<file path="src/rtl/alu_pkg.sv">
// Shared definitions for alu_core: op codes, status flag bit positions, FSM state encoding.
// Latency: n/a (definitions only).
// Backpressure: n/a.
// Status byte layout: C=7, Z=6, I=5, D=4, B=3, bit 2 unused, V=1, N=0.
// I, B and bit 2 are only ever copied through, so they get no named index here.
package alu_pkg;

  localparam logic [3:0] OP_ADD  = 4'd0;
  localparam logic [3:0] OP_ADC  = 4'd1;
  localparam logic [3:0] OP_SBC  = 4'd2;
  localparam logic [3:0] OP_AND  = 4'd3;
  localparam logic [3:0] OP_EOR  = 4'd4;
  localparam logic [3:0] OP_ORA  = 4'd5;
  localparam logic [3:0] OP_BIT  = 4'd6;
  localparam logic [3:0] OP_ASL  = 4'd7;
  localparam logic [3:0] OP_LSR  = 4'd8;
  localparam logic [3:0] OP_ROL  = 4'd9;
  localparam logic [3:0] OP_ROR  = 4'd10;
  localparam logic [3:0] OP_PASS = 4'd11;

  localparam int FLAG_C = 7;
  localparam int FLAG_Z = 6;
  localparam int FLAG_D = 4;
  localparam int FLAG_V = 1;
  localparam int FLAG_N = 0;

  typedef enum logic [1:0] {
    ST_IDLE = 2'd0,
    ST_EXEC = 2'd1,
    ST_BCD  = 2'd2,
    ST_DONE = 2'd3
  } state_t;

  // Ops that take the nibble-serial decimal path when D is set.
  function automatic logic is_arith(input logic [3:0] op);
    return (op == OP_ADD) || (op == OP_ADC) || (op == OP_SBC);
  endfunction

endpackage

</file>
<file path="src/rtl/bcd_digit.sv">
// One decimal digit add/subtract with carry in/out (purely combinational).
// Latency: 0 cycles.
// Backpressure: none.
// Ports: sub_i selects subtract; a_i/b_i nibble operands; c_i carry in
//        (1 = no borrow when subtracting); digit_o result nibble; c_o carry out.
// Nibbles above 9 are not range-checked; the adjust rule applies as-is.
module bcd_digit (
  input  logic       sub_i,
  input  logic [3:0] a_i,
  input  logic [3:0] b_i,
  input  logic       c_i,
  output logic [3:0] digit_o,
  output logic       c_o
);

  logic [4:0] sum;
  logic [4:0] diff;  // two's complement, range -16..15

  always_comb begin
    sum  = {1'b0, a_i} + {1'b0, b_i} + {4'b0, c_i};
    diff = {1'b0, a_i} - {1'b0, b_i} - {4'b0, ~c_i};
    if (sub_i) begin
      if (diff[4]) begin
        digit_o = diff[3:0] - 4'd6;
        c_o     = 1'b0;
      end else begin
        digit_o = diff[3:0];
        c_o     = 1'b1;
      end
    end else if (sum > 5'd9) begin
      digit_o = sum[3:0] + 4'd6;
      c_o     = 1'b1;
    end else begin
      digit_o = sum[3:0];
      c_o     = 1'b0;
    end
  end

endmodule

</file>
<file path="src/rtl/alu_core.sv">
// 6502-style ALU: binary ops in one EXEC cycle, decimal ADD/ADC/SBC one nibble per cycle.
// Latency: 1 cycle binary, WIDTH/4 cycles decimal, from accept to out_valid.
// Backpressure: single operation in flight; in_ready low until DONE is drained by out_ready.
// Ports: clk/rst (sync, active-high); in_valid/in_ready with op, a, b, status_in;
//        out_valid/out_ready with result, status_out.
module alu_core
  import alu_pkg::*;
#(
  parameter int WIDTH = 8
) (
  input  logic             clk,
  input  logic             rst,
  input  logic             in_valid,
  output logic             in_ready,
  input  logic [3:0]       op,
  input  logic [WIDTH-1:0] a,
  input  logic [WIDTH-1:0] b,
  input  logic [7:0]       status_in,
  output logic             out_valid,
  input  logic             out_ready,
  output logic [WIDTH-1:0] result,
  output logic [7:0]       status_out
);

  localparam int NDIG = WIDTH / 4;
  localparam int CW   = (NDIG > 1) ? $clog2(NDIG) : 1;
  localparam logic [WIDTH-1:0] NIB_MASK = {{(WIDTH-4){1'b0}}, 4'hF};

  state_t           state_q, state_d;
  logic [CW-1:0]    cnt_q, cnt_d;
  logic             carry_q, carry_d;
  logic [3:0]       op_q, op_d;
  logic [WIDTH-1:0] a_q, a_d, b_q, b_d;
  logic [7:0]       stin_q, stin_d;
  logic [WIDTH-1:0] result_q, result_d;
  logic [7:0]       status_q, status_d;

  // Binary adder, shared by EXEC and by the decimal-mode V flag.
  logic [WIDTH-1:0] b_eff;
  logic             cin;
  logic [WIDTH:0]   sum;
  logic             bin_v;

  always_comb begin
    b_eff = (op_q == OP_SBC) ? ~b_q : b_q;
    cin   = (op_q == OP_ADD) ? 1'b0 : stin_q[FLAG_C];
    sum   = {1'b0, a_q} + {1'b0, b_eff} + {{WIDTH{1'b0}}, cin};
    bin_v = (a_q[WIDTH-1] == b_eff[WIDTH-1]) && (sum[WIDTH-1] != a_q[WIDTH-1]);
  end

  // Single-cycle result for every non-decimal op.
  logic [WIDTH-1:0] exec_res;
  logic [7:0]       exec_st;
  logic             upd_zn;

  always_comb begin
    exec_res = a_q;
    exec_st  = stin_q;
    upd_zn   = 1'b1;
    case (op_q)
      OP_ADD, OP_ADC, OP_SBC: begin
        exec_res        = sum[WIDTH-1:0];
        exec_st[FLAG_C] = sum[WIDTH];
        exec_st[FLAG_V] = bin_v;
      end
      OP_AND:  exec_res = a_q & b_q;
      OP_EOR:  exec_res = a_q ^ b_q;
      OP_ORA:  exec_res = a_q | b_q;
      OP_BIT: begin
        exec_res        = a_q;
        exec_st[FLAG_Z] = ~|(a_q & b_q);
        exec_st[FLAG_N] = b_q[WIDTH-1];
        exec_st[FLAG_V] = b_q[WIDTH-2];
        upd_zn          = 1'b0;
      end
      OP_ASL: begin
        exec_res        = {b_q[WIDTH-2:0], 1'b0};
        exec_st[FLAG_C] = b_q[WIDTH-1];
      end
      OP_LSR: begin
        exec_res        = {1'b0, b_q[WIDTH-1:1]};
        exec_st[FLAG_C] = b_q[0];
      end
      OP_ROL: begin
        exec_res        = {b_q[WIDTH-2:0], stin_q[FLAG_C]};
        exec_st[FLAG_C] = b_q[WIDTH-1];
      end
      OP_ROR: begin
        exec_res        = {stin_q[FLAG_C], b_q[WIDTH-1:1]};
        exec_st[FLAG_C] = b_q[0];
      end
      OP_PASS: exec_res = b_q;
      default: upd_zn   = 1'b0;  // reserved: status passes through untouched
    endcase
    if (upd_zn) begin
      exec_st[FLAG_Z] = ~|exec_res;
      exec_st[FLAG_N] = exec_res[WIDTH-1];
    end
  end

  // Decimal path: one shared digit cell, nibble selected by the counter.
  logic [CW+1:0]    nib_sh;
  logic [3:0]       a_nib, b_nib, dig;
  logic             dig_c;
  logic [WIDTH-1:0] bcd_res;
  logic [7:0]       bcd_st;

  assign nib_sh = {cnt_q, 2'b00};
  assign a_nib  = 4'(a_q >> nib_sh);
  assign b_nib  = 4'(b_q >> nib_sh);

  bcd_digit u_digit (
    .sub_i   (op_q == OP_SBC),
    .a_i     (a_nib),
    .b_i     (b_nib),
    .c_i     (carry_q),
    .digit_o (dig),
    .c_o     (dig_c)
  );

  always_comb begin
    bcd_res         = (result_q & ~(NIB_MASK << nib_sh)) | (WIDTH'(dig) << nib_sh);
    bcd_st          = stin_q;
    bcd_st[FLAG_C]  = dig_c;
    bcd_st[FLAG_V]  = bin_v;
    bcd_st[FLAG_Z]  = ~|bcd_res;
    bcd_st[FLAG_N]  = bcd_res[WIDTH-1];
  end

  // Next-state logic.
  always_comb begin
    state_d  = state_q;
    cnt_d    = cnt_q;
    carry_d  = carry_q;
    op_d     = op_q;
    a_d      = a_q;
    b_d      = b_q;
    stin_d   = stin_q;
    result_d = result_q;
    status_d = status_q;
    case (state_q)
      ST_IDLE: begin
        if (in_valid) begin
          op_d    = op;
          a_d     = a;
          b_d     = b;
          stin_d  = status_in;
          cnt_d   = '0;
          carry_d = (op == OP_ADD) ? 1'b0 : status_in[FLAG_C];
          state_d = (status_in[FLAG_D] && is_arith(op)) ? ST_BCD : ST_EXEC;
        end
      end
      ST_EXEC: begin
        result_d = exec_res;
        status_d = exec_st;
        state_d  = ST_DONE;
      end
      ST_BCD: begin
        result_d = bcd_res;
        carry_d  = dig_c;
        cnt_d    = cnt_q + 1'b1;
        if (cnt_q == CW'(NDIG - 1)) begin
          status_d = bcd_st;
          state_d  = ST_DONE;
        end
      end
      ST_DONE: begin
        if (out_ready) state_d = ST_IDLE;
      end
      default: state_d = ST_IDLE;
    endcase
  end

  always_ff @(posedge clk) begin
    if (rst) begin
      state_q  <= ST_IDLE;
      cnt_q    <= '0;
      carry_q  <= 1'b0;
      op_q     <= '0;
      a_q      <= '0;
      b_q      <= '0;
      stin_q   <= '0;
      result_q <= '0;
      status_q <= '0;
    end else begin
      state_q  <= state_d;
      cnt_q    <= cnt_d;
      carry_q  <= carry_d;
      op_q     <= op_d;
      a_q      <= a_d;
      b_q      <= b_d;
      stin_q   <= stin_d;
      result_q <= result_d;
      status_q <= status_d;
    end
  end

  assign in_ready   = (state_q == ST_IDLE) && !rst;
  assign out_valid  = (state_q == ST_DONE);
  assign result     = result_q;
  assign status_out = status_q;

endmodule

</file>
<file path="config.mk">
export PLATFORM = asap7
export DESIGN_NAME = alu_core
export DESIGN_NICKNAME = d
export VERILOG_FILES = /design/src/rtl/alu_pkg.sv /design/src/rtl/bcd_digit.sv /design/src/rtl/alu_core.sv
export SDC_FILE = /design/constraint.sdc
export NUM_CORES = 1
export LEC_CHECK = 0
export BUFFER_PORTS_ARGS = -buffer_cell BUFx2_ASAP7_75t_R
export CAP_MARGIN = 20
export CELL_PAD_IN_SITES_DETAIL_PLACEMENT = 1
export CELL_PAD_IN_SITES_GLOBAL_PLACEMENT = 2
export CORE_MARGIN = 1.5
export CORE_UTILIZATION = 35
export CORNER = BC
export CTS_CLUSTER_DIAMETER = 40
export CTS_CLUSTER_SIZE = 10
export DETAILED_ROUTE_END_ITERATION = 10
export PLACE_DENSITY_LB_ADDON = 0.05
export SLEW_MARGIN = 40
export SYNTH_ARGS = -nofsm -noshare
export SYNTH_HDL_FRONTEND = slang
export SYNTH_SLANG_ARGS = --single-unit
export TNS_END_PERCENT = 5
</file>
<file path="constraint.sdc">
# times in ps, capacitances in fF
create_clock -name clk -period 447 [get_ports clk]
set_clock_uncertainty 20 [all_clocks]
set_input_delay 134.1 -clock clk [delete_from_list [all_inputs] [get_ports clk]]
set_output_delay 134.1 -clock clk [all_outputs]
set_load 1 [all_outputs]
</file>
After elaboration in Yosys (flattened, before gate mapping):

Index checks and enable logic that the tools add are counted.

* flip-flop bits (word level): 48
* bits of input ports: 32
* output and inout port bits: 18
* logic and storage cells: 106

* add/sub/neg operators: 9
* order comparisons: 1
* equality and inequality tests: 21
* shift operators: 4
* multiplexer cells: 29
* bitwise gates (word level): 8
* reductions and logical operators: 25

Operator list (count)
* $pmux 8 s9: 1
* $pmux 8 s2: 2
* $reduce_or 8->1: 3
* $and 8x8->8: 2
* $eq 4x3->1 const B: 4
* $eq 4x4->1 const B: 4
* $mux 8: 2
* $not 8->8: 2
* $or 8x8->8: 2
* $shr 8x3->4: 2
* $eq 4x2->1 const B: 3
* $mux 1: 12
* $mux 4: 3
* $reduce_or 11->1: 1
* $add 8x8->9: 1
* $add 9x1->9: 1
* $eq 4x1->1 const B: 2
* $logic_not 4->1: 2
* $mux 2: 4
* $pmux 2 s4: 1
* $shl 4x3->8: 1
* $shl 4x3->8 const A: 1
* $xor 8x8->8: 1
* $pmux 1 s2: 3
* other kinds (25): 37

Logic depth before layout (Yosys ltp):

Gate-level depths: netlist of the first run.

* depth in word-level cells: 12
* mapped depth: 17
* depth with buffers taken out: 15

Hierarchy:

A second synthesis of the first run with hierarchy kept.

* cells, all modules: 575
* area total of the unflattened synthesis: 67.272 sq um

Modules (own cells, without submodules)
* alu_core: times used 1, cells each 519, area each 61.134 sq um
* bcd_digit: times used 1, cells each 56, area each 6.138 sq um

Least setup slack after synthesis of the first run:

OpenSTA, ideal clock, no wires.

* path type: reg2reg
* from: register cnt_q
* to: register status_q[6] (netlist: status_out[6])
* setup time: 8.6 ps
* arrival time: 405.5 ps
* data required time: 418.4 ps
* setup slack: 12.9 ps
* stages on the path, launching flop included: 18
* clock period less this slack: 434.1 ps
* cells stage by stage: DFFHQNx1 > BUFx3 > INVx1 > BUFx2 > AO21x1 > FAx1 > INVx1 > FAx1 > INVx1 > FAx1 > FAx1 > OA21x2 > XNOR2x2 > NAND2x1 > OA211x2 > OA211x2 > AO221x1 > AO22x1

* cells in the longest elaborated chain, start to end: 12
* elaborated cells on any way between the ends: 23
* classes of those cells: add/sub (6); order compare (1); eq/ne (1); shift (4); mux (5); bitwise (3); reduce/logical (3)

RTL lines
* from (decl): RTL line alu_core.sv:30 `logic [CW-1:0] cnt_q, cnt_d;`
* from (signal assigned): RTL line alu_core.sv:187 `cnt_q <= cnt_d;`
* $shr 8x3->4, on equally long branches: RTL line alu_core.sv:109, alu_core.sv:110
* $add 4x4->5 / $sub 4x4->5 (equally long branches): RTL line bcd_digit.sv:20, bcd_digit.sv:21
* $add 5x1->5 / $sub 5x1->5 (equally long branches): RTL line bcd_digit.sv:20, bcd_digit.sv:21
* $add 4x3->4, or another cell as far along: RTL line bcd_digit.sv:31 `digit_o = sum[3:0] + 4'd6;`
* $mux 4, on equally long branches: RTL line bcd_digit.sv:30, bcd_digit.sv:23
* $mux 4: RTL line bcd_digit.sv:22 `if (sub_i) begin`
* $shl 4x3->8: RTL line alu_core.sv:122 `bcd_res = (result_q & ~(NIB_MASK << nib_sh)) | (WIDTH'(dig) << nib_sh);`
* $or 8x8->8: RTL line alu_core.sv:122
* $reduce_or 8->1: RTL line alu_core.sv:126 `bcd_st[FLAG_Z] = ~|bcd_res;`
* $logic_not 1->1: RTL line alu_core.sv:126
* $mux 8: RTL line alu_core.sv:162 `if (cnt_q == CW'(NDIG - 1)) begin`
* $pmux 8 s2: RTL line alu_core.sv:141 `case (state_q)`
* to (signal assigned): RTL line alu_core.sv:194 `status_q <= status_d;`
* to (decl): RTL line alu_core.sv:36 `logic [7:0] status_q, status_d;`

Several ways; a longest one is shown, not always the timed one. The select of a mux whose other input is x is not followed.
A chain may end at the register's enable or synchronous reset.

Worst setup path after layout of the first run:

Ends and elaborated chain as after synthesis.

==> results.md, run 1 <==
* Status: finished, final reports clean
* Fmax at 2460 MHz
* 1st-iter DRT viols at between 150 and 200
* Final Cycle Share at roughly 91%
* Max incr delay on CP at 60 ps
* Height of the chip at between 15 and 20 um
* Final Hold Vio Count at 0
* Setup Viol. Count Final at 0
* Internal power at between 500 and 600 uW
* Psw at ~360 uW
* Type of the worst min-delay path: reg -> reg
* CTS buffer count at 5
* Synthesized net count at 617
* Avg Inst Size Synth at ~0.12 sq um
* Vias in the first global route at 5127
* Ys flop type: DFFHQNx1
* Clock transition at path regs at between 20 and 25 ps
* Worst VDD drop at about 2.3 mV
* Post-cts sizing count at 0
* GRT Util Overall at under 10%
* Most frequent cells in the layout: 57 x NAND2x1, 54 x OA211x2, 52 x INVx1, 49 x BUFx2
* Yosys Warn Count at 1
* Crit-path max FO at 11
* Drt wl/cell at 2.60 um
* Routed Antenna Nets at 0
* Via/cell ratio at roughly 7.5
* Total Nets Final at ~650
* ANT cells at 0
* Share of cells above drive strength 1 at a little under half
* Worst-Margin Slew at ~89 ps
* Final min period at 406 ps
* Net Sw Frac at around two fifths
* Cells after DPL at 702
* Multi-input logic area at around 48 sq um
* Post-CTS Hold Buffers at 0
* Initial core utilization at around 36%
* Pre-antenna DRT Iters at 4
* H-tree Lvls at 2
* Clk sink count at 48
* Residual DRC at 0
* Num ports at 50
* Crit-path slowest cell: DFFHQNx1
* Final Max Slew Viols at 0
* Gate Count Post-Synth at 577
* Setup crit end kind: flop
* Rows at 51
* Setup repair after global routing missed its margin: no
* Slew headroom at about 72%
* Flop pwr share at approximately a quarter
* Dpl hpwl at around 1.4 mm
* Cells along the critical path: AND2x2 -> AO21x1 -> FAx1 -> INVx1 -> FAx1 -> INVx1 -> FAx1 -> NOR2x1 -> OA21x2 -> XNOR2x2 -> NAND2x1 -> OA211x2 -> OA211x2 -> AO221x1 -> AO22x1
* GP Congestion at 0.571
* FILL cells at approximately 1200
* FF+latch area at roughly 14 sq um
* Clk buf depth at 2
* I/O Buffers at just under 50
* # Post-CTS Setup Buffers at 0
* Clock power share at roughly 11%
* Core area at 192 sq um
* Max-cap violations at 0
* Die width at ~17 um
* Worst-Skew Late Latency at about 47 ps
* Startpoint Class: flop
* Non-filler instance count after layout at between 700 and 800
* Register bit count reported by yosys at 48
* Critical path class: reg -> reg
* Mapped Area at between 60 and 70 sq um
* Die ar. at 288 sq um
* Total wire length at between 1.5 and 2 mm
* Area delta synth->final at 8.36%
* Leakage power at just under 0.05 uW
* Seq/Total Area, Yosys at approximately a fifth
* Grt ovf at 0
* Unique masters post-synth at 43
* Largest delay share family, worst path: compound AO/OA/AOI/OAI gates
* Data required, critical path at 475 ps
* Most used cell, CP: FAx1
* CP Buf/Inv Count at 2
* Crit path arrival time at 435 ps
* PwrDens at ~12000 nW/um^2
* Commonest non-fill, non-tap cell in the layout: NAND2x1
* Clock root buffer master: BUFx4
* Total number of vias at 5353
* First-pass GRT wire length at around 2.9 mm
* Largest net degree at the start of global routing at between 40 and 50
* Fraction of registers with async set/reset at 0%
* TritonCTS clock tree: built
* Final TNS setup at 0 ps
* Comb power frac at ~63%
* FF-to-FF setup slack at a little over 40 ps
[metal layers]
| layer | share of wire (%) | track usage, % | routed length [um] |
|---|---|---|---|
| M2 | 43 | 18.4 | 801 |
| M3 | 50 | 16.5 | 931 |
| M4 | 4.3 | 1.66 | 80 |
| M5 | 1.8 | 1.33 | 34 |
| M6 | 0 | 0 | 0 |
| M7 | 0 | 0 | 0 |
[power by group through the flow]
stage               clock network (uW)  logic (uW)  registers, uW
finish                            96.6         553            225
global route                       105         579            227
CTS                               99.3         556            225
detailed placement                   0         555            232
global placement                     0         551            232
floorplan                            0         491            221
[path summary, 6_finish.rpt]
check           startpoint       endpoint  depth (start not counted)
max                  cnt_q  status_out[6]                         15
min          status_out[0]  status_out[0]                          1
max reg2reg          cnt_q  status_out[6]                         15
min reg2reg  status_out[0]  status_out[0]                          1
[stage by stage]
stage | cell area (sq um) | worst slack (ps) | util [%] | hold slack (ps) | power, uW
floorplan | 68.4 | 12.9 | - | 20.7 | 712
global placement | 73.1 | 39.4 | 38.1 | 25.3 | 783
detailed placement | 73.1 | 32.8 | 38.1 | 24.6 | 786
CTS | 74.1 | 37.5 | 38.6 | 26.0 | 880
global route | 74.1 | 23.1 | 38.6 | 28.3 | 910
finish | 74.1 | 40.6 | 38.6 | 24.9 | 874
[cells in the mapped netlist (5+ instances only)]
| cell type | count | area [sq um] |
|---|---|---|
| NAND2x1 | 57 | 4.99 |
| AND3x1 | 16 | 1.40 |
| FAx1 | 8 | 1.63 |
| AND2x2 | 27 | 2.36 |
| OAI21x1 | 6 | 0.700 |
| AND4x1 | 8 | 0.816 |
| OR3x1 | 19 | 1.66 |
| AO31x2 | 6 | 1.40 |
| OR5x1 | 5 | 0.583 |
| INVx1 | 52 | 2.27 |
| OA211x2 | 54 | 6.30 |
| BUFx2 | 50 | 3.65 |
| OR2x2 | 14 | 1.22 |
| AOI21x1 | 6 | 0.700 |
| OA222x2 | 7 | 1.22 |
| OR4x1 | 8 | 0.816 |
| NOR2x1 | 19 | 1.66 |
| XNOR2x2 | 23 | 3.69 |
| OA21x2 | 32 | 3.27 |
| OA31x2 | 9 | 1.97 |
| AO21x1 | 48 | 4.20 |
| XOR2x2 | 7 | 1.12 |
| DFFHQNx1 | 48 | 14.0 |
| AND5x1 | 5 | 0.583 |
| AO221x1 | 6 | 0.875 |
[area by class of cell]
| cell class | instances | area share, % |
|---|---|---|
| Multi-Input combinational cell | 420 | 64.2 |
| Sequential cell | 48 | 18.9 |
| Timing Repair Buffer | 80 | 8.48 |
| Tap cell | 102 | 4.01 |
| Inverter | 52 | 3.07 |
| Clock buffer | 5 | 0.688 |
| Clock inverter | 3 | 0.629 |
[kinds of logic after synthesis]
group / after synthesis / share of synthesized area (%)
fa+ha+maj: 8 / 2.39
buf+inv: 109 / 9.93
flops: 48 / 20.5
xor+xnor: 32 / 7.54
compound gates: 197 / 35.0
simple gates: 183 / 24.6
[worst reg2reg max path, stage by stage (launching register included)]
cell      delay [ps]
DFFHQNx1          60
AND2x2            27
AO21x1            22
FAx1              19
INVx1             13
FAx1              18
INVx1             12
FAx1              49
NOR2x1            21
OA21x2            23
XNOR2x2           22
NAND2x1            9
OA211x2           27
OA211x2           27
AO221x1           22
AO22x1            18
[state kept, by name, summed over array words and instances, names as in the netlist]
name and cells:
a_q 8, b_q 8, result 8, status_out 8
stin_q 8, op_q 4, state_q 2, carry_q 1
cnt_q 1
Power figures use the tool's default switching activity.
==> run 2, diff against run 1 <==
--- a/config.mk
+++ b/config.mk
@@ -5,16 +5,16 @@
 export SDC_FILE = /design/constraint.sdc
 export NUM_CORES = 1
 export LEC_CHECK = 0
-export BUFFER_PORTS_ARGS = -buffer_cell BUFx2_ASAP7_75t_R
 export CAP_MARGIN = 20
 export CELL_PAD_IN_SITES_DETAIL_PLACEMENT = 1
 export CELL_PAD_IN_SITES_GLOBAL_PLACEMENT = 2
 export CORE_MARGIN = 1.5
-export CORE_UTILIZATION = 35
+export CORE_UTILIZATION = 37
 export CORNER = BC
 export CTS_CLUSTER_DIAMETER = 40
 export CTS_CLUSTER_SIZE = 10
 export DETAILED_ROUTE_END_ITERATION = 10
+export DONT_BUFFER_PORTS = 1
 export PLACE_DENSITY_LB_ADDON = 0.05
 export SLEW_MARGIN = 40
 export SYNTH_ARGS = -nofsm -noshare
==> run 2 against run 1 <==
Net effect: die area shrank 4.5%; wire length shrank 0.38%; maximum frequency grew 1.3%; critical path depth is the same; global-route usage is essentially flat; via count shrank 1.7%; sequential power is essentially flat.
==> results.md, run 2 (same netlist as run 1, synthesis figures left out) <==
* Status: finished, final reports clean
* Post-CTS Hold Buffers at 0
* Final Hold Vio Count at 0
* Clock root buffer master: BUFx4
* GP Congestion at around 0.57
* Drt wl/cell at approximately 2.8 um
* Total Nets Final at just under 600
* PwrDens at between 10000 and 15000 nW/um^2
* Residual DRC at 0
* Via/cell ratio at 8.02
* M2 Use GR at between 10% and 20%
* Final TNS setup at 0 ps
* Rows at slightly below 50
* Worst-Skew Late Latency at approximately 47 ps
* Most frequent cells in the layout: 57 x NAND2x1, 54 x OA211x2, 52 x INVx1, 48 x AO21x1, 48 x DFFHQNx1
* I/O Buffers at 0
* Type of the worst min-delay path: reg -> reg
* TritonCTS clock tree: built
* Share of cells above drive strength 1 at between 40% and 50%
* Startpoint Class: flop
* Dpl hpwl at between 1 and 1.5 mm
* Design area at 70.4 sq um
* Final Cycle Share at 89.7%
* M4 global-route usage at roughly 2.0%
* GRT busiest layer: M2
* H-tree Lvls at 2
* Slew headroom at approximately 54%
* First-pass GRT wire length at approximately 2.8 mm
* Setup crit end kind: flop
* Largest net degree at the start of global routing at 42
* Crit-path max FO at 8
* Grt ovf at 0
* Hold depth at 1
* Power, Total at approximately 900 uW
* Worst VDD drop at just over 3 mV
* Max-cap violations at 0
* Post-cts sizing count at 0
* Routed Antenna Nets at 0
* Path depth of the worst reg2reg path at 15
* Setup repair after global routing missed its margin: no
* Clk buf depth at 2
* Area delta synth->final at 2.92%
* Worst hold slack at between 20 and 25 ps
* Global Route M3 Usage at roughly 16%
* Clock transition at path regs at approximately 23 ps
* Total wire length at 1.84 mm
* Die ar. at ~280 sq um
* GRT Util Overall at under 10%
* Placed cell area at a little under 70 sq um
* Fmax at 2490 MHz
* Die width at 16.6 um
* Leakage power at approximately 0.047 uW
* Critical path class: reg -> reg
* Total number of vias at around 5300
* Worst-Margin Slew at 147 ps
* Num ports at 50
* Final Max Slew Viols at 0
* Data required, critical path at between 400 and 500 ps
* Setup Viol. Count Final at 0
* # Post-CTS Setup Buffers at 0
* ANT cells at 0
* Pre-antenna DRT Iters at 4
* Initial core utilization at around two fifths
* Final min period at between 400 and 500 ps
* 1st-iter DRT viols at 150
* Core area at 179 sq um
* Commonest non-fill, non-tap cell in the layout: NAND2x1
* Vias in the first global route at a little under 5000
* Final Util at between 30% and 40%
* Crit path arrival time at between 400 and 500 ps
* Clk sink count at 48
* Height of the chip at around 17 um
* CTS buffer count at 5
-- run 2: cell types whose count changed in the layout (fill, tap and decap cells not counted) --
cell,before,now
CKINVDCx5p33,1,0
INVx6,0,1
BUFx6f,0,1
BUFx12,0,1
BUFx2,49,0
INVx3,2,0
BUFx3,31,29
BUFx4f,0,1
-- run 2: area by class of cell --
class | instances | area [sq um]
inverter | 52 | 2.27
fill | 1126 | 109
multi-input combinational | 420 | 47.6
clock inverter | 1 | 0.117
timing repair buffer | 30 | 2.68
tap | 98 | 2.86
clock buffer | 7 | 0.860
sequential | 48 | 14.0
-- run 2: worst max-delay path: stages, from the launching register on --
cell	delay [ps]
DFFHQNx1	49
INVx1	24
AO21x1	28
FAx1	19
INVx1	12
FAx1	17
INVx1	12
FAx1	22
FAx1	48
OA21x2	26
XNOR2x2	22
NAND2x1	9
OA211x2	27
OA211x2	27
AO221x1	22
AO22x1	18
-- run 2: where the power goes --
part / switching [uW] / leakage, uW / internal (uW)
clock: 62.0 / 0.000794 / 49.7
combinational: 269 / 0.0381 / 271
sequential: 24.8 / 0.00777 / 199
total: 355 / 0.0466 / 519
-- run 2: metal layers --
metal	wire length, um	up-vias
M7	0	-
M6	0	0
M2	794	3034
M4	95	43
M5	51	0
M1	-	1988
M3	899	199
-- run 2: worst paths after layout --
kind	from	slack [ps]	end
worst max register to register	cnt_q	46	status_out[6]
worst min-delay path	status_out[0]	24	status_out[0]
worst max-delay path	cnt_q	46	status_out[6]
worst min register to register	status_out[0]	24	status_out[0]
-- run 2: per-stage QoR --
step	worst slack [ps]	cells
2_1_floorplan	12.9	577
3_3_place_gp	48.0	648
3_5_place_dp	39.7	648
4_1_cts	45.0	656
5_1_grt	28.3	656
6_report	45.9	656
==> run 3, diff against run 2 <==
--- a/config.mk
+++ b/config.mk
@@ -16,8 +16,7 @@
 export DETAILED_ROUTE_END_ITERATION = 10
 export DONT_BUFFER_PORTS = 1
 export PLACE_DENSITY_LB_ADDON = 0.05
-export SLEW_MARGIN = 40
+export SLEW_MARGIN = 5
 export SYNTH_ARGS = -nofsm -noshare
 export SYNTH_HDL_FRONTEND = slang
 export SYNTH_SLANG_ARGS = --single-unit
-export TNS_END_PERCENT = 5
==> constraint.sdc (replaced) <==
# times in ps, capacitances in fF
create_clock -name clk -period 447 [get_ports clk]
set_clock_uncertainty 20 [all_clocks]
set_input_delay 22.35 -clock clk [delete_from_list [all_inputs] [get_ports clk]]
set_output_delay 22.35 -clock clk [all_outputs]
set_load 1 [all_outputs]
==> run 3 against run 2 <==
Net effect: power grew 4.3%; global-route usage grew 0.70 points; sequential cell count is the same; final area up 13%; count of clock-buffer cells in the layout is the same; largest power group unchanged; highest routed layer unchanged.
==> results.md, run 3 (same netlist as run 1, synthesis figures left out) <==
* First-pass GRT wire length at around 3.0 mm
* Setup ws final at roughly 46 ps
* GRT Util Overall at under 10%
* Setup Viol. Count Final at 0
* Final min period at 401 ps
* Total number of vias at 5882
* R2r endpoint: result[6]
* Final TNS setup at 0 ps
* Max incr delay on CP at 57 ps
* Commonest non-fill, non-tap cell in the layout: BUFx2
* Most frequent cells in the layout: 123 x BUFx2, 57 x NAND2x1, 54 x OA211x2, 52 x INVx1
* Total wire length at 2.02 mm
* Multi-input logic area at ~48 sq um
* FF-to-FF setup slack at between 40 and 50 ps
* Total Nets Final at roughly 720
* Crit-path slowest cell: DFFHQNx1
* Die ar. at 275 sq um
* Max-cap violations at 0
* Largest net degree at the start of global routing at between 40 and 50
* ANT cells at 0
* Residual DRC at 0
* Core area at about 180 sq um
* Final Hold Vio Count at 0
* Startpoint Class: flop
* M3 routed WL at about 1.0 mm
* Clock transition at path regs at around 24 ps
* H-tree Lvls at 2
* Area delta synth->final at 16.1%
* Crit path to: result[6]
* Dpl hpwl at around 1.4 mm
* Worst-Skew Late Latency at 47 ps
* Cells after DPL at around 650
* FF+latch area at between 10 and 15 sq um
* Data required, critical path at ~470 ps
* Setup crit start: op_q[3]
* Path depth of the worst reg2reg path at 15
* Via/cell ratio at 7.54
* Slew headroom at between 60% and 70%
* Routed Antenna Nets at 0
* Reg-to-reg startpoint: op_q[3]
* Critical path class: reg -> reg
* PwrDens at between 10000 and 15000 nW/um^2
* Initial core utilization at a little under two fifths
* Setup repair after global routing missed its margin: no
* Post-cts sizing count at 0
* Status: finished, final reports clean
* Cells along the critical path: AND2x4 -> AND4x1 -> OA31x2 -> OR2x2 -> INVx1 -> FAx1 -> OA21x2 -> OA33x2 -> AND3x1 -> OA31x2 -> XNOR2x2 -> OA21x2 -> OA211x2 -> AOI211x1 -> BUFx2
* Crit-path max FO at 12
* FILL cells at ~1200
* Worst-Margin Slew at 119 ps
* Final Max Slew Viols at 0
* Clk sink count at 48
* Worst VDD drop at about 2.4 mV
* I/O Buffers at 0
* M4 Wirelength at 109 um
* Non-filler instance count after layout at between 700 and 800
* CTS buffer count at 5
* Share of cells above drive strength 1 at between 50% and 60%
* Crit path arrival time at roughly 420 ps
* 1st-iter DRT viols at 100
* Vias in the first global route at between 5000 and 6000
* TritonCTS clock tree: built
* Pre-CTS setup slack at 40.8 ps
* Fmax at about 2500 MHz
* Hold depth at 4
* DRT M2 WL at 837 um
* Final Cycle Share at between 80% and 90%
* Rows at 49
* Setup crit end kind: flop
* Leakage power at roughly 0.052 uW
* Clock root buffer master: BUFx4
* Type of the worst min-delay path: in -> reg
* Num ports at 50
* Pre-antenna DRT Iters at 4
* Grt ovf at 0
* Worst hold slack at around 2.2 ps
* GP Congestion at ~0.57
* Height of the chip at approximately 17 um
* Clk buf depth at 2
* Die width at between 15 and 20 um
* Drt wl/cell at between 2 and 3 um
## run 3: worst min-delay path by stage
stage                     slack [ps]         end  start
after floorplan                   13      a_q[0]   a[0]
after global placement            -1  state_q[1]    rst
after detailed placement          -1  state_q[1]    rst
after CTS                        0.3      b_q[7]   b[7]
after global routing             0.2      b_q[7]   b[7]
final                              2      b_q[7]   b[7]
## run 3: critical path: cells and delay by family, from the launching register on
kind	cells	cell delay, ps
compound gates	7	144
xor+xnor	1	25
fa+ha+maj	1	28
buf+inv	2	23
flops	1	57
simple gates	4	94
## run 3: where the power goes
group | total (uW) | switching (uW) | internal, uW
combinational | 573 | 279 | 294
clock | 116 | 65.8 | 49.9
sequential | 224 | 24.9 | 199
total | 913 | 370 | 543
## run 3: routing by layer
metal  GRT usage (%)  share of wire (%)  up-vias
M5              1.65                2.2        0
M1                 -                  -     2236
M7                 0                  0        -
M2              19.5                 41     3365
M4              1.85                5.4       45
M6                 0                  0        0
M3              18.3                 51      236
## run 3: area by class of cell
| class | count | share of cell area (%) |
|---|---|---|
| multi-input cells | 420 | 60.0 |
| flip-flops and latches | 48 | 17.6 |
| repair buffers | 154 | 14.7 |
| well taps | 98 | 3.60 |
| inverters | 52 | 2.86 |
| clock buffers | 7 | 1.08 |
| clock inverters | 1 | 0.147 |
## run 3: per-stage QoR
step,cell area [sq um],total power (uW),util (%)
2_1_floorplan,68.4,712,-
3_5_place_dp,69.5,769,38.7
5_1_grt,79.4,943,44.3
4_1_cts,79.3,913,44.2
6_report,79.4,913,44.3
3_3_place_gp,69.5,764,38.7
## run 3: what timing repair did
item	CTS	global route
hold buffers	122	1
setup buffers	0	0
hold endpoints to repair	40	1
